File: src/rtl/memory_hub.sv
// memory_hub: bridges a BUS_BYTES-wide request bus onto NUM_TGT byte-serial memory targets; MEMORY_HUB_TIMEOUT_EN adds a per-byte timeout.
// Latency: 2 cycles per byte plus target latency, then a 1-cycle RESP pulse (i_bhw=0 or bad i_bhw answers 2 cycles after accept).
// Backpressure: none; requests are taken only in IDLE, i_bus_DV while busy is dropped, targets pace bytes via i_tgt_done.
module memory_hub #(
    parameter int BUS_BYTES   = 4,
    parameter int NUM_TGT     = 2,
    parameter int ADDR_W      = 32,
    parameter int TIMEOUT_CYC = 1023
) (
    input  logic                         i_clk,
    input  logic                         i_rst_n,
    input  logic [8*BUS_BYTES-1:0]       i_bus_data,
    input  logic [ADDR_W-1:0]            i_bus_address,
    input  logic                         i_bus_DV,
    input  logic [$clog2(BUS_BYTES):0]   i_bhw,
    input  logic                         i_write_notread,
    output logic [8*BUS_BYTES-1:0]       o_bus_data,
    output logic                         o_bus_DV,
    output logic                         o_bus_err,
    output logic                         o_busy,
    output logic [NUM_TGT-1:0]           o_tgt_request,
    output logic                         o_tgt_write,
    output logic [ADDR_W-1:0]            o_tgt_address,
    output logic [7:0]                   o_tgt_data,
    input  logic [NUM_TGT-1:0]           i_tgt_sel,
    input  logic [8*NUM_TGT-1:0]         i_tgt_data,
    input  logic [NUM_TGT-1:0]           i_tgt_done
);

    localparam int CW = $clog2(BUS_BYTES) + 1;
    localparam int DW = 8 * BUS_BYTES;

    typedef enum logic [1:0] {IDLE, ISSUE, WAIT, RESP} state_t;

    state_t              state, state_nx;
    logic [DW-1:0]       wdata_q, rdata_q;
    logic [ADDR_W-1:0]   addr_q;
    logic [CW-1:0]       bhw_q, cnt_q, cnt_inc;
    logic                wr_q, err_q, err_nx;
    logic [NUM_TGT-1:0]  sel_q, req;
    logic                accept, take_byte, sel_onehot, done_sel, timed_out;
    logic [7:0]          rd_byte, wr_byte;

    assign accept     = (state == IDLE) && i_bus_DV;
    assign cnt_inc    = cnt_q + CW'(1);
    assign sel_onehot = (i_tgt_sel != '0) && ((i_tgt_sel & (i_tgt_sel - NUM_TGT'(1))) == '0);
    assign done_sel   = |(i_tgt_done & sel_q);

    always_comb begin
        rd_byte = '0;
        for (int t = 0; t < NUM_TGT; t++) begin
            if (sel_q[t]) rd_byte = rd_byte | i_tgt_data[8*t +: 8];
        end
    end

    always_comb begin
        wr_byte = '0;
        for (int k = 0; k < BUS_BYTES; k++) begin
            if (cnt_q == CW'(k)) wr_byte = wdata_q[8*k +: 8];
        end
    end

`ifdef MEMORY_HUB_TIMEOUT_EN
    localparam int TW = $clog2(TIMEOUT_CYC + 1);
    logic [TW-1:0] tmo_q;

    // Cleared while issuing so every byte gets a fresh TIMEOUT_CYC budget in WAIT.
    always_ff @(posedge i_clk or negedge i_rst_n) begin
        if (!i_rst_n) begin
            tmo_q <= '0;
        end else if (state == ISSUE) begin
            tmo_q <= '0;
        end else if (state == WAIT) begin
            tmo_q <= tmo_q + TW'(1);
        end
    end

    assign timed_out = (tmo_q == TW'(TIMEOUT_CYC - 1));
`else
    assign timed_out = (TIMEOUT_CYC < 0);
`endif

    // Size checks live in ISSUE so that degenerate requests still take one pass through the FSM.
    always_comb begin
        state_nx  = state;
        err_nx    = err_q;
        req       = '0;
        take_byte = 1'b0;
        case (state)
            IDLE: begin
                if (i_bus_DV) begin
                    state_nx = ISSUE;
                    err_nx   = 1'b0;
                end
            end
            ISSUE: begin
                if (bhw_q == '0) begin
                    state_nx = RESP;
                end else if (bhw_q > CW'(BUS_BYTES)) begin
                    state_nx = RESP;
                    err_nx   = 1'b1;
                end else if (sel_onehot) begin
                    req      = i_tgt_sel;
                    state_nx = WAIT;
                end else begin
                    state_nx = RESP;
                    err_nx   = 1'b1;
                end
            end
            WAIT: begin
                if (done_sel) begin
                    take_byte = 1'b1;
                    state_nx  = (cnt_inc == bhw_q) ? RESP : ISSUE;
                end else if (timed_out) begin
                    state_nx = RESP;
                    err_nx   = 1'b1;
                end
            end
            RESP: begin
                state_nx = IDLE;
            end
            default: begin
                state_nx = IDLE;
            end
        endcase
    end

    always_ff @(posedge i_clk or negedge i_rst_n) begin
        if (!i_rst_n) begin
            state   <= IDLE;
            err_q   <= 1'b0;
            wdata_q <= '0;
            rdata_q <= '0;
            addr_q  <= '0;
            bhw_q   <= '0;
            cnt_q   <= '0;
            wr_q    <= 1'b0;
            sel_q   <= '0;
        end else begin
            state <= state_nx;
            err_q <= err_nx;
            if (accept) begin
                wdata_q <= i_bus_data;
                rdata_q <= i_write_notread ? i_bus_data : '0;
                addr_q  <= i_bus_address;
                bhw_q   <= i_bhw;
                wr_q    <= i_write_notread;
                cnt_q   <= '0;
                sel_q   <= '0;
            end
            if (req != '0) begin
                sel_q <= i_tgt_sel;
            end
            if (take_byte) begin
                cnt_q  <= cnt_inc;
                addr_q <= addr_q + ADDR_W'(1);
                if (!wr_q) begin
                    for (int k = 0; k < BUS_BYTES; k++) begin
                        if (cnt_q == CW'(k)) rdata_q[8*k +: 8] <= rd_byte;
                    end
                end
            end
        end
    end

    assign o_bus_data    = rdata_q;
    assign o_bus_DV      = (state == RESP);
    assign o_bus_err     = (state == RESP) && err_q;
    assign o_busy        = (state != IDLE);
    assign o_tgt_request = req;
    assign o_tgt_write   = wr_q;
    assign o_tgt_address = addr_q;
    assign o_tgt_data    = wr_byte;

endmodule
File: config.mk
export PLATFORM = ihp-sg13g2
export DESIGN_NAME = memory_hub
export DESIGN_NICKNAME = d
export VERILOG_FILES = /design/src/rtl/memory_hub.sv
export SDC_FILE = /design/constraint.sdc
export NUM_CORES = 1
export LEC_CHECK = 0
export BUFFER_PORTS_ARGS = -buffer_cell sg13g2_buf_2
export CAP_MARGIN = 10
export CELL_PAD_IN_SITES_DETAIL_PLACEMENT = 0
export CELL_PAD_IN_SITES_GLOBAL_PLACEMENT = 1
export CORE_UTILIZATION = 40
export CTS_CLUSTER_DIAMETER = 200
export DETAILED_ROUTE_END_ITERATION = 10
export PLACE_DENSITY_LB_ADDON = 0.1
export SKIP_CTS_REPAIR_TIMING = 1
export SYNTH_ARGS = -nofsm -noshare
export SYNTH_HDL_FRONTEND = slang
export SYNTH_SLANG_ARGS = --single-unit
export TNS_END_PERCENT = 5
File: constraint.sdc
create_clock -name i_clk -period 1.5 [get_ports i_clk]
set_input_delay 0.3 -clock i_clk [delete_from_list [all_inputs] [get_ports i_clk]]
set_output_delay 0.3 -clock i_clk [all_outputs]
set_load 0.02 [all_outputs]
## Word level (Yosys, flattened, before mapping)

Index checks and enable logic that the tools add are counted.

- Register bits: 108
- Latch bits: 0
- Memory bits (writable): 0
- ROM bits: 0
- Input port bits: 91
- Output and inout bits: 78
- Word-level logic and storage cells: 81
- Memories kept: 0

- Add/subtract/negate cells: 3
- Multipliers: 0
- Div/mod/pow operators: 0
- Magnitude comparators: 1
- Equality and inequality tests: 11
- Shift operators: 0
- Mux-type cells: 38
- Bitwise operators: 3
- Reduce and logical (&&, ||, !) cells: 16

Operators with widths:

| operator | number |
|---|---|
| $mux W32 | 6 |
| $mux W8 | 10 |
| $add A32 B1 Y32 const B | 1 |
| $mux W2 | 9 |
| $reduce_bool A2 Y1 | 6 |
| $mux W1 | 9 |
| $or A8 B8 Y8 | 1 |
| $pmux W2 S4 | 1 |
| $eq A3 B2 Y1 const B | 2 |
| $logic_not A3 Y1 | 2 |
| $mux W3 | 2 |
| $ne A2 B2 Y1 const B | 3 |
| $and A2 B2 Y2 | 2 |
| $eq A2 B2 Y1 const B | 2 |
| $logic_not A2 Y1 | 2 |
| $reduce_and A4 Y1 | 1 |
| $add A3 B1 Y3 const B | 1 |
| $eq A3 B1 Y1 const B | 1 |
| $eq A3 B3 Y1 | 1 |
| $gt A3 B3 Y1 const B | 1 |
| $logic_and A1 B1 Y1 | 3 |
| $ne A3 B3 Y1 const B | 1 |
| $eq A2 B1 Y1 const B | 1 |
| $pmux W1 S2 | 1 |
| 3 further kinds | 3 |

## Logic depth before layout (Yosys ltp)

Gate-level depths: netlist of the first run.

- Word-level depth: 10
- Mapped depth: 9

## Worst setup path before layout of the first run

Ideal clock, no wire load.

- Path type: register -> register
- Start: register addr_q[0] (netlist: o_tgt_address[0])
- End: register addr_q[31] (netlist: o_tgt_address[31])
- Library setup time: 0.122 ns
- Arrival: 1.249 ns
- Required time: 1.378 ns
- Slack: 0.129 ns
- Cell stages (with the launch flop): 8
- Cells stage by stage: dfrbpq_1 -> and3_1 -> buf_1 -> and4_1 -> buf_1 -> nand2_1 -> nor4_1 -> mux2_1

- Longest elaborated chain between the ends: 2

Ends and longest elaborated chain:

| what | line | RTL |
|---|---|---|
| start: declaration | 37 | `logic [ADDR_W-1:0] addr_q;` |
| start signal: assignment | 145 | `addr_q <= i_bus_address;` |
| start signal: assignment | 156 | `addr_q <= addr_q + ADDR_W'(1);` |
| $add A32 B1 Y32 | 156 |  |
| $mux W32 | 154 | `if (take_byte) begin` |

Every way passes these cells.
A chain may end at the register's enable or synchronous reset.

## Final worst setup path of the first run

- Start: register addr_q[2] (netlist: o_tgt_address[2])
- End: register addr_q[24] (netlist: o_tgt_address[24])

The elaborated chain is that of the path after synthesis.

==> flow_metrics.env, run 1 <==
export IMPL_power_density_nw_per_um2=493
export IMPL_ys_ff_latch=108
export IMPL_pin_count=169
export IMPL_end_kind="flip-flop"
export IMPL_wire_per_inst_microns=32.3
export IMPL_cp_num_buf_inv=1
export IMPL_crit_type="reg -> reg"
export IMPL_synth_comb_area_leader="simple AND/OR/NAND/NOR gates"
export IMPL_synth_xor_xnor_area_share_pct=0.708
export IMPL_grt_pass1_vias=5476
export IMPL_relSlewSlack_pct=84.4
export IMPL_synthSimpleGateAreaFrac_pct=17.7
export IMPL_yosysUniqueCellTypes=35
export IMPL_violations="max-fanout violations"
export IMPL_dr_pass1_iters=4
export IMPL_grt_pass1_wl_microns=39900
export IMPL_cts_root_buf="buf_8"
export IMPL_synth_top_cells_by_count="108 x dfrbpq_1, 57 x inv_1, 53 x o21ai_1"
export IMPL_fin_area_sq_um=12900
export IMPL_whs_ns=0.171
export IMPL_gp_congestion=0.585
export IMPL_critPathArrivalTime_ns=1.61
export IMPL_synth_compound_area_share_pct=13.8
export IMPL_leakage_nw=804
export IMPL_ir_worst_vdd_v=0.00524
export IMPL_finalSetupViolations=0
export IMPL_fin_crit_sh_pct=97.1
export IMPL_dp_hpwl_microns=21400
export IMPL_crit_path_cell_trace="nand3_1, or4_1, nor4_2, buf_2, nand3_1, a221oi_1"
export IMPL_avgSynthCellArea_sq_um=17.3
export IMPL_clock_latency_ns=0.30
export IMPL_area_growth_pct=25.6
export IMPL_ys_flop_type="dfrbpq_1"
export IMPL_ys_warn_count=1
export IMPL_drc=0
export IMPL_worst_path_largest_cell_delay_ns=0.31
export IMPL_tightest_slew_ns=0.392
export IMPL_synth_top_area_share_pct=51.6
export IMPL_ctsHtreeMaxLevel=4
export IMPL_clockBufferDepth=2
export IMPL_min_period_ns=1.46
export IMPL_place_ws_ns=0.0350
export IMPL_crit_fanout=6
export IMPL_synth_area_sq_um=10300
export IMPL_via_per_inst=6.24
export IMPL_syn_nets=684
export IMPL_n_tap_cell=0
export IMPL_fp_row_count=41
export IMPL_place_area_sq_um=12100
export IMPL_die_h_microns=195
export IMPL_overflow=0
export IMPL_critPathLaunchType="flip-flop"
export IMPL_synth_top_cell_by_area="dfrbpq_1"
export IMPL_drt_wl_total_microns=26700
export IMPL_hp_class="in -> reg"
export IMPL_yosysSeqAreaShare_pct=51.6
export IMPL_slowest_stage="or4_1"
export IMPL_cap_violations=0
export IMPL_path_delay_family="simple AND/OR/NAND/NOR gates"
export IMPL_tritoncts="done"
export IMPL_layout_setup_ws_ns=0.0429
export IMPL_skew_ns=0.00510
export IMPL_fmax_ghz=0.686
export IMPL_io_buffers=168
export IMPL_vias=5148
export IMPL_drt_initial_drc_count=273
export IMPL_ant_nets=0
export IMPL_clock_sinks=108
export IMPL_slew_viol_final=0
export IMPL_track_usage_pct=9.27
export IMPL_rsz0062_at_grt="yes"
export IMPL_dieWidth_microns=195
export IMPL_yosysMostFrequentCell="dfrbpq_1"
export IMPL_cp_common_cell="nand3_1"
export IMPL_cts_buffers_inserted=17
export IMPL_outcome="finished with violations"
export IMPL_fanout_violations=1
export IMPL_worstPathRequired_ns=1.66
export IMPL_nNetsFinal=914
export IMPL_post_synth_mux_area_share_pct=9.16
export IMPL_initial_utilization_pct=41.4
export IMPL_core_area_sq_um=24800
export IMPL_grt_max_degree=17
export IMPL_netlist_top_cells_area="dfrbpq_1 52%, mux2_1 6.2%, o21ai_1 4.7%"
export IMPL_syn_inst=593
export IMPL_finalHoldViolations=0
export IMPL_die_area_sq_um=38100
export IMPL_clkTransAtPathRegs_ns=0.03
export IMPL_final_util_pct=52.0
export IMPL_power_mw=6.36
export IMPL_drive_above_1_share_pct=26.5
export IMPL_n_antenna_cell=0
export IMPL_antenna_found_initial=0
## cells in the final DEF, fill, tap and decap left out
| cell type | instances |
|---|---|
| mux2_1 | 35 |
| or4_1 | 2 |
| nor4_2 | 3 |
| a21o_1 | 12 |
| buf_4 | 4 |
| nand3b_1 | 1 |
| nand3_1 | 19 |
| or2_1 | 9 |
| buf_1 | 64 |
| nor3_2 | 1 |
| and4_1 | 6 |
| inv_1 | 61 |
| a221oi_1 | 14 |
| buf_8 | 3 |
| nand2b_1 | 6 |
| or4_2 | 1 |
| nor2_1 | 43 |
| nand4_1 | 7 |
| or3_1 | 2 |
| dfrbpq_1 | 107 |
| xnor2_1 | 2 |
| a21oi_1 | 18 |
| nor4_1 | 10 |
| nor2_2 | 2 |
| mux4_1 | 8 |
| a22oi_1 | 38 |
| nor3_1 | 17 |
| dfrbpq_2 | 1 |
| and3_1 | 6 |
| buf_16 | 16 |
| nand2_1 | 40 |
| buf_2 | 187 |
| xor2_1 | 3 |
| or3_2 | 1 |
| and2_1 | 12 |
| o21ai_1 | 53 |
| nor2b_1 | 11 |
## cell type report
class                   instances  area (sq um)
multi-input cells             382          4250
repair buffers                257          2270
fillers                      1492         11900
clock buffers                  17           749
flip-flops and latches        108          5290
clock inverters                 4          21.8
inverters                      57           310
## report_power, final
| group | total (mW) | switching, mW | internal [mW] |
|---|---|---|---|
| Combinational | 0.156 | 0.0850 | 0.0711 |
| Sequential | 3.77 | 0 | 3.77 |
| Clock | 2.43 | 0.826 | 1.60 |
## state kept, by name (all words and copies together), names as in the netlist
signal and count:
o_bus_data 32, err_q 1, cnt_q 3, o_tgt_address 32
bhw_q 3, o_tgt_write 1, wdata_q 32, state 2
sel_q 2
## worst register-to-register path: stages, from the launching register on
cell,delay (ns)
dfrbpq_1,0.23
nand3_1,0.18
or4_1,0.31
nor4_2,0.16
buf_2,0.16
nand3_1,0.12
a221oi_1,0.16
## per-layer routing
metal / global-route usage, % / wire length [microns]
Metal5: 0 / 0
Metal4: 0.335 / 662
Metal3: 15.5 / 12500
Metal2: 21.9 / 13500
## kinds of logic (layout without fill, tap and decap cells)
group | Yosys count | in the layout
buffers and inverters | 103 | 335
AND/OR/NAND/NOR | 199 | 199
XOR/XNOR | 5 | 5
flip-flops | 108 | 108
multiplexers | 43 | 43
AO/OA/AOI/OAI | 135 | 135
## per-stage QoR
step	instances	setup TNS [ns]
floorplan	593	0
global placement	799	0
detailed placement	799	0
CTS	820	-0.0414
global route	825	-0.0502
finish	825	0
## path summary, 6_finish.rpt
kind,end,depth (start not counted),slack (ns),from
worst max-delay path,o_tgt_address[24],6,0.04,o_tgt_address[2]
worst min-delay path,bhw_q[2],3,0.17,i_bhw[2]
worst max register to register,o_tgt_address[24],6,0.04,o_tgt_address[2]
worst min register to register,o_bus_data[6],2,0.30,o_bus_data[6]
max in group asynchronous,wdata_q[11],3,0.75,i_rst_n
min in group asynchronous,wdata_q[26],1,0.27,i_rst_n
Note: power is estimated with default switching activity, not from simulation.
==> inputs of run 2 (changes only) <==
Settings changed: CORE_UTILIZATION 40 to 42.
==> run 2 against run 1 <==
Power rose by 0.14%. Combinational power barely moved. The flow still finishes with violations (max-fanout violations). Sequential share of layout area shrank 0.096 points. Sequential power barely moved. Routed wire length is 0.19% lower. Non-clock buffer count fell by 2. Via count increased by 0.47%. Hold slack worse by 0.014 ns. Maximum frequency is 0.33% lower. Global-route usage rose by 0.49 points.
==> flow_metrics.env, run 2 (synthesis results as in run 1) <==
export IMPL_outcome="finished with violations"
export IMPL_violations="max-fanout violations"
export IMPL_wirelength_metal2_microns=13800
export IMPL_via_per_inst=6.28
export IMPL_grt_pass1_wl_microns=40200
export IMPL_clockBufferDepth=2
export IMPL_relSlewSlack_pct=84.6
export IMPL_cap_violations=0
export IMPL_reg2reg_setup_slack_ns=0.08
export IMPL_antenna_found_initial=0
export IMPL_finalHoldViolations=0
export IMPL_skew_ns=0.00905
export IMPL_area_growth_pct=26.0
export IMPL_cts_buffers_inserted=17
export IMPL_final_util_pct=54.8
export IMPL_pin_count=169
export IMPL_place_ws_ns=0.0751
export IMPL_power_density_nw_per_um2=493
export IMPL_final_common_cell="buf_2"
export IMPL_leakage_nw=742
export IMPL_critPathLaunchType="flip-flop"
export IMPL_dp_hpwl_microns=21600
export IMPL_drc=0
export IMPL_switchingPower_uw=917
export IMPL_n_tap_cell=0
export IMPL_dieWidth_microns=191
export IMPL_nNetsFinal=912
export IMPL_ir_worst_vdd_v=0.0170
export IMPL_dr_wl_metal4_microns=510
export IMPL_dr_pass1_iters=5
export IMPL_drt_initial_drc_count=287
export IMPL_place_area_sq_um=12100
export IMPL_p_clk_share_pct=38.3
export IMPL_worstPathRequired_ns=1.20
export IMPL_fp_row_count=40
export IMPL_final_cell_count_no_fill=823
export IMPL_ant_nets=0
export IMPL_comb_power_share_pct=2.5
export IMPL_multi_input_area_sq_um=4250
export IMPL_fin_crit_sh_pct=97.5
export IMPL_seq_area_sq_um=5290
export IMPL_rr_endpoint="o_tgt_address[24]"
export IMPL_reg2reg_from="o_tgt_address[9]"
export IMPL_fin_area_sq_um=12900
export IMPL_swShare_pct=14.4
export IMPL_clkTransAtPathRegs_ns=0.03
export IMPL_slew_viol_final=0
export IMPL_drt_wl_total_microns=26600
export IMPL_tritoncts="done"
export IMPL_drive_above_1_share_pct=27.2
export IMPL_clock_latency_ns=0.31
export IMPL_min_period_ns=1.46
export IMPL_vias=5172
export IMPL_fanout_violations=1
export IMPL_fmax_ghz=0.684
export IMPL_n_antenna_cell=0
export IMPL_crit_start="cnt_q[0]"
export IMPL_core_area_sq_um=23600
export IMPL_rr_worst_depth=6
export IMPL_sequentialPowerShare_pct=59.2
export IMPL_track_usage_pct=9.76
export IMPL_layout_setup_ws_ns=0.0381
export IMPL_crit_fanout=5
export IMPL_ctsHtreeMaxLevel=4
export IMPL_grt_max_degree=17
export IMPL_wire_per_inst_microns=32.4
export IMPL_end_kind="primary output"
export IMPL_finalSetupViolations=0
export IMPL_overflow=0
export IMPL_internal_power_mw=5.45
export IMPL_dr_wl_metal3_microns=12300
export IMPL_hp_class="in -> reg"
export IMPL_hold_path_end="bhw_q[2]"
export IMPL_critPathArrivalTime_ns=1.16
export IMPL_die_h_microns=191
export IMPL_rsz0062_at_grt="yes"
export IMPL_hold_start="i_bhw[2]"
export IMPL_die_area_sq_um=36600
export IMPL_hold_depth=3
export IMPL_tightest_slew_ns=0.386
export IMPL_crit_type="reg -> out"
export IMPL_cts_root_buf="buf_8"
export IMPL_gp_congestion=0.550
export IMPL_dp_cells=801
export IMPL_grt_pass1_vias=5567
export IMPL_initial_utilization_pct=43.5
export IMPL_clock_sinks=108
export IMPL_final_cell_mix="187 x buf_2, 106 x dfrbpq_1, 61 x inv_1, 58 x buf_1, 53 x o21ai_1"
export IMPL_power_mw=6.37
export IMPL_io_buffers=168
export IMPL_fillers=1323
-- run 2: cell types whose count changed in the layout (fill, tap and decap cells not counted) --
cell / previous run / this run
buf_1: 64 / 58
buf_4: 4 / 6
buf_8: 3 / 5
dfrbpq_1: 107 / 106
dfrbpq_2: 1 / 2
-- run 2: area by class of cell --
| cell class | instances | share of cell area, % |
|---|---|---|
| Multi-Input combinational cell | 382 | 32.9 |
| Timing Repair Buffer | 255 | 17.8 |
| Clock inverter | 4 | 0.168 |
| Sequential cell | 108 | 41.0 |
| Inverter | 57 | 2.40 |
| Clock buffer | 17 | 5.80 |
-- run 2: per-layer routing --
layer / global-route usage, % / part of all wire (%)
Metal2: 23.5 / 52
Metal3: 16.1 / 46
Metal4: 0.122 / 1.9
Metal5: 0 / 0.079
-- run 2: worst max path at each step --
stage | to | depth (start not counted)
4_1_cts | o_tgt_request[1] | 5
3_5_place_dp | o_tgt_address[25] | 8
3_3_place_gp | o_tgt_address[25] | 8
5_1_grt | o_tgt_data[2] | 4
6_report | o_tgt_data[2] | 4
2_1_floorplan | o_tgt_address[31] | 7
-- run 2: power by group through the flow --
stage               combinational, mW  sequential (mW)  clock, mW
finish                          0.158             3.77       2.44
floorplan                     0.00996             3.81          0
global placement                0.158             3.80          0
detailed placement              0.159             3.80          0
global route                    0.173             3.77       2.58
CTS                             0.159             3.77       2.48
-- run 2: through the flow --
| step | hold WS, ns | TNS (ns) |
|---|---|---|
| 2_1_floorplan | 0.278 | 0 |
| 3_3_place_gp | 0.291 | 0 |
| 3_5_place_dp | 0.292 | 0 |
| 4_1_cts | 0.144 | -0.0377 |
| 5_1_grt | 0.145 | -0.0954 |
| 6_report | 0.157 | 0 |
-- run 2: worst max-delay path, stage by stage (launching register included) --
cell and delay (ns):
dfrbpq_1 0.24, buf_4 0.18, mux4_1 0.24, nor2b_1 0.09, buf_2 0.12
